$ cat src/rtl/cpu_types_pkg.sv
// rtl/cpu_types_pkg.sv - shared CPU types for the hazard controller
package cpu_types_pkg;

  typedef logic [4:0] regbits_t;

  typedef enum logic [1:0] {
    RUN    = 2'd0,
    DRAIN  = 2'd1,
    HALTED = 2'd2
  } hz_state_t;

endpackage

$ cat src/rtl/sat_counter.sv
// rtl/sat_counter.sv - enable-driven counter that sticks at all-ones
module sat_counter #(
  parameter int W = 32
) (
  input  logic         CLK,
  input  logic         nRST,
  input  logic         en_i,
  output logic [W-1:0] cnt_o
);

  logic [W-1:0] cnt_q, cnt_d;

  always_comb begin
    cnt_d = cnt_q;
    if (en_i && (cnt_q != {W{1'b1}})) cnt_d = cnt_q + {{(W-1){1'b0}}, 1'b1};
  end

  always_ff @(posedge CLK or negedge nRST) begin
    if (!nRST) cnt_q <= '0;
    else       cnt_q <= cnt_d;
  end

  assign cnt_o = cnt_q;

endmodule

$ cat src/rtl/pipeline_hazard_ctrl.sv
// rtl/pipeline_hazard_ctrl.sv - pipeline enable/flush control, halt drain FSM
// and stall/flush performance counters.
module pipeline_hazard_ctrl
  import cpu_types_pkg::*;
#(
  parameter int DRAIN_CYCLES = 2,
  parameter int CNT_W        = 32
) (
  input  logic             CLK,
  input  logic             nRST,
  input  logic             ihit,
  input  logic             dhit,
  input  logic             dmemREN_MEM,
  input  logic             dmemWEN_MEM,
  input  logic             halt_MEM,
  input  logic             memtoReg_EX,
  input  logic             RegWr_EX,
  input  regbits_t         wsel_EX,
  input  regbits_t         rs_ID,
  input  regbits_t         rt_ID,
  input  logic             uses_rt_ID,
  input  logic             branch_taken_EX,
  output logic             pc_en,
  output logic             ifid_en,
  output logic             ifid_flush,
  output logic             idex_en,
  output logic             idex_flush,
  output logic             exmem_en,
  output logic             exmem_flush,
  output logic             memwb_en,
  output logic             halt_out,
  output logic [CNT_W-1:0] stall_cnt,
  output logic [CNT_W-1:0] flush_cnt
);

  localparam logic [3:0] DRAIN_LOAD = 4'(DRAIN_CYCLES - 1);

  hz_state_t  state_q, state_d;
  logic [3:0] drain_q, drain_d;
  logic       halt_q;
  logic       dwait, loaduse;

  assign dwait   = (dmemREN_MEM | dmemWEN_MEM) & ~dhit;
  assign loaduse = memtoReg_EX & RegWr_EX & (wsel_EX != '0)
                 & ((wsel_EX == rs_ID) | (uses_rt_ID & (wsel_EX == rt_ID)));

  always_comb begin
    state_d     = state_q;
    drain_d     = drain_q;
    pc_en       = 1'b0;
    ifid_en     = 1'b0;
    ifid_flush  = 1'b0;
    idex_en     = 1'b0;
    idex_flush  = 1'b0;
    exmem_en    = 1'b0;
    exmem_flush = 1'b0;
    memwb_en    = 1'b0;
    case (state_q)
      RUN: begin
        // A pending data access freezes everything, including halt entry.
        if (!dwait) begin
          idex_en  = 1'b1;
          exmem_en = 1'b1;
          memwb_en = 1'b1;
          if (branch_taken_EX) begin
            pc_en      = 1'b1;
            ifid_en    = 1'b1;
            ifid_flush = 1'b1;
            idex_flush = 1'b1;
          end else if (loaduse || !ihit) begin
            idex_flush = 1'b1;
          end else begin
            pc_en   = 1'b1;
            ifid_en = 1'b1;
          end
          if (halt_MEM) begin
            state_d = DRAIN;
            drain_d = DRAIN_LOAD;
          end
        end
      end
      DRAIN: begin
        ifid_en     = 1'b1;
        ifid_flush  = 1'b1;
        idex_en     = 1'b1;
        idex_flush  = 1'b1;
        exmem_en    = 1'b1;
        exmem_flush = 1'b1;
        memwb_en    = 1'b1;
        if (drain_q == 4'd0) state_d = HALTED;
        else                 drain_d = drain_q - 4'd1;
      end
      HALTED: ;
      default: state_d = RUN;
    endcase
  end

  always_ff @(posedge CLK or negedge nRST) begin
    if (!nRST) begin
      state_q <= RUN;
      drain_q <= '0;
      halt_q  <= 1'b0;
    end else begin
      state_q <= state_d;
      drain_q <= drain_d;
      halt_q  <= halt_q | (state_d == HALTED);
    end
  end

  assign halt_out = halt_q;

  sat_counter #(.W(CNT_W)) u_stall_cnt (
    .CLK   (CLK),
    .nRST  (nRST),
    .en_i  ((state_q == RUN) & ~pc_en),
    .cnt_o (stall_cnt)
  );

  sat_counter #(.W(CNT_W)) u_flush_cnt (
    .CLK   (CLK),
    .nRST  (nRST),
    .en_i  (ifid_flush),
    .cnt_o (flush_cnt)
  );

endmodule
$ cat config.mk
export PLATFORM = asap7
export DESIGN_NAME = pipeline_hazard_ctrl
export DESIGN_NICKNAME = d
export VERILOG_FILES = /design/src/rtl/cpu_types_pkg.sv /design/src/rtl/sat_counter.sv /design/src/rtl/pipeline_hazard_ctrl.sv
export SDC_FILE = /design/constraint.sdc
export NUM_CORES = 1
export LEC_CHECK = 0
export BUFFER_PORTS_ARGS = -buffer_cell BUFx2_ASAP7_75t_R
export CORE_UTILIZATION = 45
export CORNER = BC
export DETAILED_ROUTE_END_ITERATION = 6
export GPL_ROUTABILITY_DRIVEN = 0
export GPL_TIMING_DRIVEN = 1
export PLACE_DENSITY = 0.78
export SETUP_SLACK_MARGIN = 50.0
export SLEW_MARGIN = 25
export SYNTH_ARGS = -nofsm -noshare
export SYNTH_HDL_FRONTEND = slang
export SYNTH_SLANG_ARGS = --single-unit
$ cat constraint.sdc
# times in ps, capacitances in fF
create_clock -name CLK -period 281 [get_ports CLK]
set_input_delay 42.15 -clock CLK [delete_from_list [all_inputs] [get_ports CLK]]
set_output_delay 42.15 -clock CLK [all_outputs]
set_load 2 [all_outputs]
Word level (Yosys, flattened, before mapping)
Cells that the tools add are included.
Widths: inputs -> output; s select.
Cells by class
  add/sub/neg operators: 3
  multipliers: 0
  div/mod/pow operators: 0
  magnitude comparators: 0
  equal/unequal tests: 10
  shift operators: 0
  mux-type cells: 23
  bitwise operators: 11
  reduce and logical (&&, ||, !) cells: 9
Operator list (count)
  $add 32x1->32 const B: 2
  $ne 32x32->1 const B: 2
  $mux 4: 3
  $mux 1: 11
  $eq 5x5->1: 2
  $pmux 1 s2: 4
  $pmux 4 s2: 1
  $and 1x1->1: 6
  $mux 2: 3
  $ne 2x2->1 const B: 3
  $pmux 2 s3: 1
  $reduce_bool 5->1: 1
  $eq 2x2->1 const B: 2
  $logic_not 4->1: 1
  $reduce_and 4->1: 1
  $sub 4x1->4 const B: 1
  $or 1x1->1: 3
  $eq 2x1->1 const B: 1
  $logic_and 1x1->1: 2
  $logic_not 2->1: 1
  $not 1->1: 2
  $reduce_bool 2->1: 1
  $logic_not 1->1: 1
  $logic_or 1x1->1: 1
Word-level totals
  register bits after elaboration: 71
  bits in latches: 0
  bits in writable memories: 0
  bits in read-only memories: 0
  logic and storage cells: 61
  memories kept: 0

Longest topological paths before layout
Gate-level depths: netlist (run 1).
  word-level depth: 12
  depth in mapped cells: 8
  mapped depth without buffers: 6

Hierarchy
A second synthesis (run 1) with hierarchy kept.
Unflattened totals
  cell total of the unflattened synthesis: 417
  area total of the unflattened synthesis: 59.720 µm²
Modules (own cells, without submodules)
  sat_counter: times used 2, cells each 177, area each 25.661 µm²
  pipeline_hazard_ctrl: times used 1, cells each 63, area each 8.398 µm²

Least setup slack after synthesis (run 1)
No wires, ideal clock.
  path kind: register -> register
  from: register u_flush_cnt.cnt_q[6], in the netlist u_flush_cnt.cnt_o[6]
  to: register u_flush_cnt.cnt_q[29], in the netlist u_flush_cnt.cnt_o[29]
  arrival time: 246.8 ps
  data required time: 266.3 ps
  slack: 19.6 ps
  cell stages (with the launch flop): 7
  path buffers: 0
  clock period less this slack: 261.4 ps
  cell sequence: DFFASRHQNx1 -> OR4x1 -> OR5x1 -> OR5x1 -> OR4x1 -> OR3x1 -> XNOR2x2
On the way
  cells in the longest elaborated chain, start to end: 2
  elaborated cells on any way between the ends: 3
  those cells by class: add/sub (1); eq/ne (1); reduce/logical (1)
Ends and longest elaborated chain
  from (decl): line sat_counter.sv:11  | logic [W-1:0] cnt_q, cnt_d;
  from (signal assigned): line sat_counter.sv:20  | else cnt_q <= cnt_d;
  parallel branches: the longest is 2 deep, another holds $add 32x1->32
Several ways; the timed one is not identified.
A chain may end at the register's enable or synchronous reset.

Worst setup path in the final report (run 1)
  from: register u_flush_cnt.cnt_q[8], in the netlist u_flush_cnt.cnt_o[8]
  to: register u_flush_cnt.cnt_q[29], in the netlist u_flush_cnt.cnt_o[29]
The elaborated chain is that of the path after synthesis.

==> metrics, run 1 <==
status=finished clean; wire length of the first global-routing pass=2.012 mm; grt total ovfl=0; Yosys warning total=1; multi-input combinational cell area=approximately 28 sq um; unrepaired setup endpoints after global routing=yes; Reg power frac=0.287; power dissipated by switching net loads=0.7284 mW; sum of routed wire length over all layers=1.282 mm; Slew HR=0.5886; slowest stage delay, CP=44 ps; signed area change from the synthesized netlist to the final layout=38.91%; number of max-slew violations in the final report=0; ratio of total power to cell area=around 25000 nW/um^2; kind of end point of the critical path=register; TritonCTS sink count=71; final routed DRC violation total=0; DRT antenna net count=0; final clock period utilization by the worst path=0.8762; Final setup violation count=0; height of the die=~13 um; DRC violation total after the first TritonRoute iteration=between 80 and 90; simple-gate share of the synthesized area=0.2225; Pwr Total=~2.0 mW; number of CTS-inserted buffers=9; total via count after detailed routing=4462; Tot GR Track Use=0.08772; number of detailed-routing iterations run before antenna repair=3; die span in x=13.34 um; Max FO, Critical Path=4; data required time at the worst endpoint=between 300 and 400 ps; sum of negative setup slack=0 ps; share of power burned in combinational logic=0.556; vias in the first global route=roughly 4.4k; main combinational cell family by area after synthesis=simple AND/OR/NAND/NOR gates; FF+latch count, synth=a little over 70; transition time of the tightest slew-check pin=131.7 ps; placeable core area=between 100 and 150 sq um; Core Rows=41; cell type of the slowest stage on the worst timing path=DFFASRHQNx1_ASAP7_75t_R; compound-cell area share of the yosys netlist=0.06578; min cycle time layout=roughly 250 ps; cell-by-cell listing of the critical path=OR4x1 > OR5x1 > OR5x1 > OR4x1 > OR3x1 > XNOR2x2; clock tree from TritonCTS=done; total of hold buffers inserted after clock tree synthesis=0; fraction of power spent switching nets=0.3658; sequential share of the synthesized area=0.4652; port buffer count=98; CP bufs+invs=0; Internal Dissipation=1.263 mW; maximum ir drop on the vdd rail=13.75 mV; maximum number of pins on one net before global-route repair=38; vias per std cell=about 6.2; total die area=177.9 sq um; number of nets in the layout=around 660; half-perimeter wire length after detailed placement=895.6 um; critical setup path kind=reg2reg; final-layout fill cell count=565; clock-pin slew on the worst setup and hold paths=~17 ps; type of the most critical hold path=in2async; Initial Util=0.4631; xor/xnor share of the synthesized area=0.1694; kind of cell with the highest combined delay on the critical path=simple AND/OR/NAND/NOR gates; reported leakage power=47.74 nW; number of max-cap violations=0; share of synthesized cell area in full adder, half adder and majority cells=0; worst-case clock skew=2.996 ps; number of diodes added for antenna fixing=0; worst endpoint data arrival time=between 200 and 300 ps; worst setup margin=around 35 ps; number of instances in the synthesized netlist=391; maximum frequency from static timing analysis=4.062 GHz; type of element launching the critical path=register; total I/O pin count=99; final count of hold timing violations=0; master cell of the clock root buffer=BUFx4_ASAP7_75t_R; fraction of layout cells with a size suffix above 1=0.4680; post-synthesis cell type count=26; worst slack, placed=roughly 16 ps; Post-Syn Area per Cell=between 0.1 and 0.15 sq um; clock latency reported for the late side of the worst-skew pair=48 ps; htree depth=3; Clock Path Buffers=2; register area=26.91 sq um; synthesized area=57.85 sq um; detailed-route wire length per cell=approximately 1.8 um; power share of the clock group=0.156
[flip-flops by register name, summed over array words and instances, names as in the netlist]
name / count
state_q: 2
u_flush_cnt.cnt_o: 32
u_stall_cnt.cnt_o: 32
halt_out: 1
drain_q: 4
[what timing repair did]
action                                  in CTS  in global routing
setup buffers                               39                 15
endpoints found under the setup margin      47                 45
cloned                                       3                  1
gates resized for setup                     19                  9
pin swaps                                   17                 24
[cell usage after synthesis]
cell type | count | area (sq um)
AO211x2_ASAP7_75t_R | 1 | 0.2333
OR3x1_ASAP7_75t_R | 20 | 1.750
TIEHIx1_ASAP7_75t_R | 1 | 0.04374
AO31x2_ASAP7_75t_R | 1 | 0.2333
AO21x1_ASAP7_75t_R | 7 | 0.6124
XNOR2x1_ASAP7_75t_R | 1 | 0.1750
AND3x1_ASAP7_75t_R | 19 | 1.662
NAND2x1_ASAP7_75t_R | 5 | 0.4374
AND4x1_ASAP7_75t_R | 15 | 1.531
OR4x1_ASAP7_75t_R | 12 | 1.225
OA211x2_ASAP7_75t_R | 1 | 0.1166
OAI21x1_ASAP7_75t_R | 11 | 1.283
AO32x1_ASAP7_75t_R | 2 | 0.2333
NOR3x1_ASAP7_75t_R | 6 | 0.9623
AND5x1_ASAP7_75t_R | 7 | 0.8165
INVx1_ASAP7_75t_R | 81 | 3.543
XOR2x2_ASAP7_75t_R | 1 | 0.1604
AND2x2_ASAP7_75t_R | 13 | 1.137
AOI21x1_ASAP7_75t_R | 5 | 0.5832
OR2x2_ASAP7_75t_R | 11 | 0.9623
XNOR2x2_ASAP7_75t_R | 59 | 9.462
BUFx2_ASAP7_75t_R | 12 | 0.8748
NOR2x1_ASAP7_75t_R | 14 | 1.225
OR5x1_ASAP7_75t_R | 10 | 1.166
OA21x2_ASAP7_75t_R | 5 | 0.5103
DFFASRHQNx1_ASAP7_75t_R | 71 | 26.91
[worst register-to-register path, delay by kind of cell, from the launching register on]
family | cells | stage delay, ps
AND/OR/NAND/NOR | 5 | 167
XOR/XNOR | 1 | 22
flip-flops | 1 | 44
[final cells by class]
cell class                 count  share of cell area
multi-input combinational    230              0.3507
sequential                    71              0.3349
timing repair buffer         172              0.1756
inverter                      81             0.04481
tie                           71             0.03864
tap                           82             0.02975
clock buffer                  15             0.02467
clock inverter                 1           0.0009071
[kinds of logic (layout without fill, tap and decap cells)]
logic type,count (synthesis),in the layout
simple gates,132,133
buf+inv,93,269
flops,71,71
xor+xnor,61,61
compound gates,33,36
other cells,1,71
[routing by layer]
layer  track usage  up-vias  routed length, um  share of wire
M7               0        -                  0              0
M6               0        0                  0              0
M5         0.02829        0                 53          0.041
M4         0.04319       62                144           0.11
M3          0.1857      285                668           0.52
M2          0.1729     2419                415           0.32
M1               -     1696                  -              -
[cells in the final DEF, fill, tap and decap left out, drive strengths merged, types with 13 or more instances in the layout]
master     count
OR3           20
BUF          187
XNOR2         60
AND2          13
DFFASRHQN     71
AND4          15
TIEHI         71
INV           82
AND3          19
NOR2          14
[stage by stage]
stage	cells	util	hold slack, ps	cell area, sq um
6_report	723	0.6432	10.89	80.37
5_1_grt	723	0.6432	10.80	80.37
4_1_cts	707	0.6271	14.49	78.35
3_5_place_dp	649	0.5760	39.82	71.97
3_3_place_gp	649	0.5760	39.24	71.97
2_1_floorplan	461	-	25.25	61.69
[worst paths after layout]
check / slack [ps] / cells after the start / to / startpoint
min reg2reg: 39 / 1 / u_flush_cnt.cnt_o[31] / u_flush_cnt.cnt_o[31]
max in group asynchronous: 191 / 2 / u_flush_cnt.cnt_o[3] / nRST
min: 11 / 1 / u_stall_cnt.cnt_o[24] / nRST
max: 35 / 6 / u_flush_cnt.cnt_o[29] / u_flush_cnt.cnt_o[8]
min in group CLK: 16 / 2 / state_q[0] / halt_MEM
max reg2reg: 35 / 6 / u_flush_cnt.cnt_o[29] / u_flush_cnt.cnt_o[8]
[power groups by stage]
stage | clock network, mW | logic (mW) | registers, mW
after floorplan | 0 | 0.608 | 0.624
after global placement | 0 | 0.856 | 0.606
after detailed placement | 0 | 0.863 | 0.611
after CTS | 0.314 | 1.05 | 0.570
after global routing | 0.326 | 1.15 | 0.578
final | 0.311 | 1.11 | 0.572
Power figures use the tool's default switching activity.
==> inputs of run 2 (changes only) <==
--- a/config.mk
+++ b/config.mk
@@ -17,3 +17,5 @@
 export SYNTH_ARGS = -nofsm -noshare
 export SYNTH_HDL_FRONTEND = slang
+export SYNTH_HIERARCHICAL = 1
+export SYNTH_MINIMUM_KEEP_SIZE = 0
 export SYNTH_SLANG_ARGS = --single-unit
==> constraint.sdc (replaced) <==
# times in ps, capacitances in fF
create_clock -name CLK -period 281 [get_ports CLK]
set_input_delay 42.15 -clock CLK [delete_from_list [all_inputs] [get_ports CLK]]
set_output_delay 42.15 -clock CLK [all_outputs]
set_load 10 [all_outputs]
==> run 2 against run 1 <==
Compared with the run above:
- clock power fell by 6.8%
- clock-buffer cell count fell by 3
- core utilization fell by 1.3 points
- highest routed layer unchanged
==> metrics, run 2 <==
clock tree from TritonCTS=done; vias in the first global route=4568 (+4.4%); Final setup violation count=0 (unchanged); Post-Syn Area per Cell=0.1432 sq um (-3.2%); most numerous cell types in the synthesized netlist=INVx1_ASAP7_75t_R (74), DFFASRHQNx1_ASAP7_75t_R (71), OR4x1_ASAP7_75t_R (49); worst setup margin=30.18 ps (-4.615 ps); final clock period utilization by the worst path=0.8926 (+0.01642); port buffer count=98 (unchanged); maximum frequency from static timing analysis=3.987 GHz (-1.8%); wire length of the first global-routing pass=2.175 mm (+8.1%); most area-hungry cell type in the Yosys netlist=DFFASRHQNx1_ASAP7_75t_R; worst endpoint data arrival time=284 ps (+4 ps); maximum number of pins on one net before global-route repair=50 (+32%); type of element launching the critical path=register; detailed-route wire length per cell=1.871 um (+5.5%); height of the die=13.52 um (+1.4%); Top cell by count, worst path=OR4x1_ASAP7_75t_R; grt total ovfl=0 (unchanged); Max FO, Critical Path=3 (-1); DRC violation total after the first TritonRoute iteration=100 (+23%); reported leakage power=51.75 nW (+8.4%); M4 Usage GRT=0.03776 (-0.005430); placeable core area=129.8 sq um (+3.9%); Slew HR=0.7058 (+0.1173); number of max-slew violations in the final report=0 (unchanged); DRT antenna net count=0 (unchanged); type of the most critical hold path=in2async; Global Route M2 Usage=0.2050 (+0.03209); worst slack, placed=-0.8195 ps (-16.74 ps); htree depth=3 (unchanged); min cycle time layout=250.8 ps (+4.615 ps); Yosys warning total=34 (+33); share of synthesized cell area in full adder, half adder and majority cells=0 (unchanged); ratio of total power to cell area=19460 nW/um^2 (-21%); most frequent cells in the layout=BUFx2_ASAP7_75t_R (91), INVx1_ASAP7_75t_R (71), DFFASRHQNx1_ASAP7_75t_R (71), TIEHIx1_ASAP7_75t_R (71), BUFx3_ASAP7_75t_R (56); master cell of the clock root buffer=BUFx4_ASAP7_75t_R; number of instances in the synthesized netlist=417 (+6.6%); worst-case clock skew=3.363 ps (+0.3666 ps); die span in x=13.52 um (+1.4%); Initial Util=0.4600 (-0.003040); final count of hold timing violations=0 (unchanged); kind of cell with the highest combined delay on the critical path=simple AND/OR/NAND/NOR gates; simple-gate share of the synthesized area=0.2703 (+0.04773); unrepaired setup endpoints after global routing=yes; M4 wire length=162 um (+13%); kind of end point of the critical path=register; number of diodes added for antenna fixing=0 (unchanged); sum of negative setup slack=0 ps (unchanged); M3 global-route usage=0.1811 (-0.004637); fraction of layout cells with a size suffix above 1=0.4290 (-0.03901); dominant synthesized flop cell=DFFASRHQNx1_ASAP7_75t_R; top cells by area in the synthesized netlist=DFFASRHQNx1_ASAP7_75t_R (45%), OR4x1_ASAP7_75t_R (8.4%), XNOR2x2_ASAP7_75t_R (7.8%); status=finished clean; main combinational cell family by area after synthesis=simple AND/OR/NAND/NOR gates; total I/O pin count=99 (unchanged); transition time of the tightest slew-check pin=94.14 ps (-37.53 ps); total length of routed M3 wires=701 um (+4.9%); compound-cell area share of the yosys netlist=0.09326 (+0.02749); critical setup path kind=reg2reg; TritonCTS sink count=71 (unchanged); vias per std cell=6.664 (+8.0%); Tot GR Track Use=0.09159 (+0.003868); Finished Cell Area=81.85 sq um (+1.9%); R2R Path Start=state_q[0]; xor/xnor share of the synthesized area=0.1079 (-0.06144); post-detailed-placement cell area=73.08 sq um (+1.5%); fraction of registers with async set or reset after synthesis=1.000 (unchanged); final routed DRC violation total=0 (unchanged); number of detailed-routing iterations run before antenna repair=3 (unchanged); number of nets in the layout=676 (+2.1%); sum of routed wire length over all layers=1.383 mm (+7.9%); most common cell in the synthesized netlist=INVx1_ASAP7_75t_R; clock latency reported for the late side of the worst-skew pair=47 ps (about the same); half-perimeter wire length after detailed placement=1.004 mm (+12%); number of cell instances on the worst register-to-register path=9 (+3); portion of synthesized cell area occupied by the leading cell type=0.4507 (-0.01454); number of CTS-inserted buffers=9 (unchanged); total of hold buffers inserted after clock tree synthesis=0 (unchanged); clock-pin slew on the worst setup and hold paths=19 ps (+2 ps); slack of the worst reg-to-reg path=30 ps (-5 ps); signed area change from the synthesized netlist to the final layout=37.06%; cell-by-cell listing of the critical path=OA211x2 > OA21x2 > OAI21x1 > AND3x1 > INVx2 > OR3x1 > OR4x1 > OR4x1 > AOI21x1; wire length the detailed router placed on M2=478 um (+15%); total via count after detailed routing=4925 (+10%); post-synthesis cell type count=33 (+27%); worst reg2reg path endpoint=u_stall_cnt/cnt_o[26]; FF+latch count, synth=71 (unchanged); Fin Hold WS=4.051 ps (-6.842 ps); slowest stage delay, CP=49 ps (+5 ps); most common library cell in the layout ignoring fill and taps=BUFx2_ASAP7_75t_R; Core Rows=42 (+2.4%); maximum ir drop on the vdd rail=6.116 mV (-56%); number of max-cap violations=0 (unchanged); data required time at the worst endpoint=314 ps (about the same); CP bufs+invs=1 (+1); Clock Path Buffers=2 (unchanged); grt peak-use layer=M2; sequential share of the synthesized area=0.4507 (-0.01454); synthesized area=59.72 sq um (+3.2%); total die area=182.8 sq um (+2.7%); cell type of the slowest stage on the worst timing path=DFFASRHQNx1_ASAP7_75t_R
==> run 2: cell count changes in the layout (fill, tap and decap cells not counted), moves of 9 or more <==
cell                 change
OR4x1_ASAP7_75t_R       +37
XNOR2x2_ASAP7_75t_R     -30
AND3x1_ASAP7_75t_R      -17
BUFx3_ASAP7_75t_R       -17
AND4x1_ASAP7_75t_R      -13
OR5x1_ASAP7_75t_R       +12
BUFx6f_ASAP7_75t_R      +11
AOI21x1_ASAP7_75t_R      +9
OR3x1_ASAP7_75t_R        +9
==> run 2: area by class of cell <==
| class | instances | area, sq um |
|---|---|---|
| multi-input cells | 253 | 29.07 |
| clock buffers | 12 | 1.560 |
| well taps | 84 | 2.449 |
| inverters | 75 | 3.383 |
| clock inverters | 4 | 0.3062 |
| fillers | 668 | 47.97 |
| tie cells | 71 | 3.106 |
| flip-flops and latches | 71 | 26.91 |
| repair buffers | 169 | 15.06 |
==> run 2: timing repair <==
item | in CTS | in global routing
pin swaps | 18 | 36
endpoints found under the setup margin | 69 | 60
gates resized for setup | 36 | 22
setup buffers | 23 | 31
==> run 2: worst max path at each step <==
stage / start / to / slack, ps / cells after the start
finish: state_q[0] / u_stall_cnt/cnt_o[26] / 30 / 9
global route: state_q[0] / u_stall_cnt/cnt_o[26] / 24 / 9
CTS: state_q[0] / u_stall_cnt/cnt_o[26] / 31 / 9
detailed placement: wsel_EX[4] / u_stall_cnt/cnt_o[29] / -0.8 / 11
global placement: wsel_EX[4] / u_stall_cnt/cnt_o[29] / 1 / 11
floorplan: rs_ID[4] / u_stall_cnt/cnt_o[26] / 0.9 / 11
==> run 2: per-layer routing <==
metal,part of all wire,vias to the layer above
M7,0,-
M6,0,0
M5,0.029,0
M4,0.12,51
M3,0.51,387
M2,0.35,2659
M1,-,1828
==> run 2: per-stage QoR <==
step           cells  utilization  total power [mW]
2_1_floorplan    485            -             1.006
3_3_place_gp     669       0.5629             1.131
3_5_place_dp     669       0.5629             1.138
4_1_cts          708       0.6031             1.517
5_1_grt          739       0.6305             1.630
6_report         739       0.6305             1.593
==> run 2: cell families after synthesis <==
kind of cell / Yosys count
simple gates: 163
compound gates: 50
flops: 71
other cells: 3
xor+xnor: 40
buf+inv: 90
==> run 2: report_power, final <==
group          internal (mW)  switching [mW]  total (mW)
clock                  0.148           0.142       0.290
combinational          0.372           0.497       0.870
sequential             0.378          0.0555       0.433
total                  0.898           0.695        1.59
==> inputs of run 3 (changes only) <==
- CORE_UTILIZATION: 45 -> 27
- PLACE_DENSITY: 0.78 -> 0.56
==> run 3 against run 2 <==
Compared with the run above:
- worst setup slack got worse by 3.4 ps
- clock skew barely moved
- hold slack improved by 5.0 ps
- via count fell by 0.97%
- total power rose by 0.94%
- wire length rose by 6.5%
- flip-flop and latch count did not move
==> metrics, run 3 (synthesis gave the netlist of run 2 again) <==
Core Rows=54 (+29%); half-perimeter wire length after detailed placement=1.115 mm (+11%); Top cell by count, worst path=OA21x2_ASAP7_75t_R; wire length the detailed router placed on M2=578 um (+21%); worst setup margin=26.83 ps (-3.352 ps); number of max-cap violations=0 (unchanged); uppermost layer routed=M5; Reg power frac=0.268 (-0.004); post-layout util=0.3888 (-0.2417); master cell of the clock root buffer=BUFx4_ASAP7_75t_R; sum of negative setup slack=0 ps (unchanged); type of the most critical hold path=in2async; vias per std cell=6.309 (-5.3%); die span in x=16.87 um (+25%); fraction of power spent switching nets=0.4385 (+0.002147); slowest stage delay, CP=49 ps (about the same); kind of end point of the critical path=register; transition time of the tightest slew-check pin=157.1 ps (+62.93 ps); detailed-route wire length per cell=1.906 um (+1.8%); port buffer count=98 (unchanged); number of diodes added for antenna fixing=0 (unchanged); number of nets in the layout=686 (+1.5%); slack of the worst reg-to-reg path=27 ps (-3 ps); power share of the clock group=0.165 (-0.017); final clock period utilization by the worst path=0.9045 (+0.01193); clock-pin slew on the worst setup and hold paths=18 ps (about the same); number of max-slew violations in the final report=0 (unchanged); maximum frequency from static timing analysis=3.934 GHz (-1.3%); worst-case clock skew=3.366 ps (+0.003000 ps); critical setup path kind=reg2reg; grt total ovfl=0 (unchanged); share of power burned in combinational logic=0.567 (+0.021); TritonCTS sink count=71 (unchanged); data required time at the worst endpoint=316 ps (+2 ps); wire length of the first global-routing pass=2.301 mm (+5.8%); DRC violation total after the first TritonRoute iteration=87 (-13%); signed area change from the synthesized netlist to the final layout=40.45%; type of element launching the critical path=register; Tot GR Track Use=0.06280 (-0.02879); M4 wire length=110 um (-32%); min cycle time layout=254.2 ps (+3.352 ps); reported leakage power=52.67 nW (+1.8%); sum of routed wire length over all layers=1.473 mm (+6.5%); Pwr Total=1.608 mW (+0.94%); worst endpoint data arrival time=289 ps (+5 ps); Internal Dissipation=0.9027 mW (+0.55%); DRT antenna net count=0 (unchanged); Initial Util=0.2768 (-0.1832); maximum ir drop on the vdd rail=4.079 mV (-33%); most frequent cells in the layout=BUFx2_ASAP7_75t_R (92), DFFASRHQNx1_ASAP7_75t_R (71), TIEHIx1_ASAP7_75t_R (71); number of CTS-inserted buffers=9 (unchanged); maximum number of pins on one net before global-route repair=40 (-20%); Slew HR=0.5092 (-0.1966); cell-by-cell listing of the critical path=OA211x2 > OA21x2 > OAI21x1 > AND3x1 > INVx2 > OR3x1 > BUFx3 > OR4x1 > NOR2x1 > OA21x2; height of the die=16.87 um (+25%); unrepaired setup endpoints after global routing=yes; htree depth=3 (unchanged); clock latency reported for the late side of the worst-skew pair=48 ps (about the same); total die area=284.7 sq um (+56%); Finished Cell Area=83.88 sq um (+2.5%); total via count after detailed routing=4877 (-0.97%); total length of routed M3 wires=702 um (+0.14%); Final setup violation count=0 (unchanged); fraction of layout cells with a size suffix above 1=0.4451 (+0.01611); Clock Path Buffers=2 (unchanged); clock tree from TritonCTS=done; vias in the first global route=4641 (+1.6%); ratio of total power to cell area=19170 nW/um^2 (-1.5%); final-layout fill cell count=1111 (+66%); final routed DRC violation total=0 (unchanged); most common library cell in the layout ignoring fill and taps=BUFx2_ASAP7_75t_R; placeable core area=215.7 sq um (+66%); final count of hold timing violations=0 (unchanged); power dissipated by switching net loads=0.7049 mW (+1.4%); Max FO, Critical Path=5 (+2); worst slack, placed=-6.956 ps (-6.137 ps); total I/O pin count=99 (unchanged); cell type of the slowest stage on the worst timing path=DFFASRHQNx1_ASAP7_75t_R; status=finished clean; number of detailed-routing iterations run before antenna repair=4 (+1); post-detailed-placement cell area=74.27 sq um (+1.6%)
## run 3: cell count changes in the layout (fill, tap and decap cells not counted), sizes merged
| cell | delta |
|---|---|
| BUF | +10 |
## run 3: final cells by class
| type | count | area, sq um | share of cell area |
|---|---|---|---|
| Clock buffer | 12 | 1.298 | 0.01547 |
| Clock inverter | 4 | 0.3499 | 0.004172 |
| Inverter | 75 | 3.441 | 0.04102 |
| Multi-Input combinational cell | 253 | 29.35 | 0.3499 |
| Sequential cell | 71 | 26.91 | 0.3209 |
| Tap cell | 108 | 3.149 | 0.03755 |
| Tie cell | 71 | 3.106 | 0.03702 |
| Timing Repair Buffer | 179 | 16.27 | 0.1940 |
## run 3: per-stage QoR
stage,std cells,hold WS [ps]
4_1_cts,751,12.75
3_3_place_gp,698,42.72
2_1_floorplan,485,25.25
6_report,773,9.043
5_1_grt,773,10.77
3_5_place_dp,698,43.19
## run 3: critical path, delay by kind of cell (launching register included)
kind                   cells  cell delay, ps
flip-flops                 1              49
AND/OR/NAND/NOR            4              91
buffers and inverters      2              28
AO/OA/AOI/OAI              4              72
## run 3: metal layers
metal | up-vias | GRT usage
M1 | 1848 | -
M2 | 2709 | 0.1381
M3 | 244 | 0.1203
M4 | 76 | 0.02166
M5 | 0 | 0.02901
M6 | 0 | 0
M7 | - | 0
## run 3: worst paths after layout
check / from / cells after the start / end
setup / recovery: state_q[0] / 10 / u_stall_cnt/cnt_o[25]
hold / removal: nRST / 1 / u_stall_cnt/cnt_o[24]
setup reg to reg: state_q[0] / 10 / u_stall_cnt/cnt_o[25]
hold reg to reg: u_stall_cnt/cnt_o[4] / 1 / u_stall_cnt/cnt_o[4]
max in group asynchronous: nRST / 2 / u_stall_cnt/cnt_o[20]
min in group CLK: halt_MEM / 2 / state_q[0]
## run 3: what timing repair did
item,4_1_cts,5_1_grt
setup buffers,36,22
pin swaps,33,23
endpoints found under the setup margin,66,65
gates resized for setup,45,23
hold buffers,0,0
cloned,1,0
## run 3: power by group through the flow
stage          Combinational, mW  Clock [mW]  Sequential, mW
2_1_floorplan              0.564           0           0.442
4_1_cts                    0.808       0.270           0.436
6_report                   0.912       0.265           0.431
3_5_place_dp               0.692           0           0.449
3_3_place_gp               0.690           0           0.448
5_1_grt                    0.941       0.282           0.434
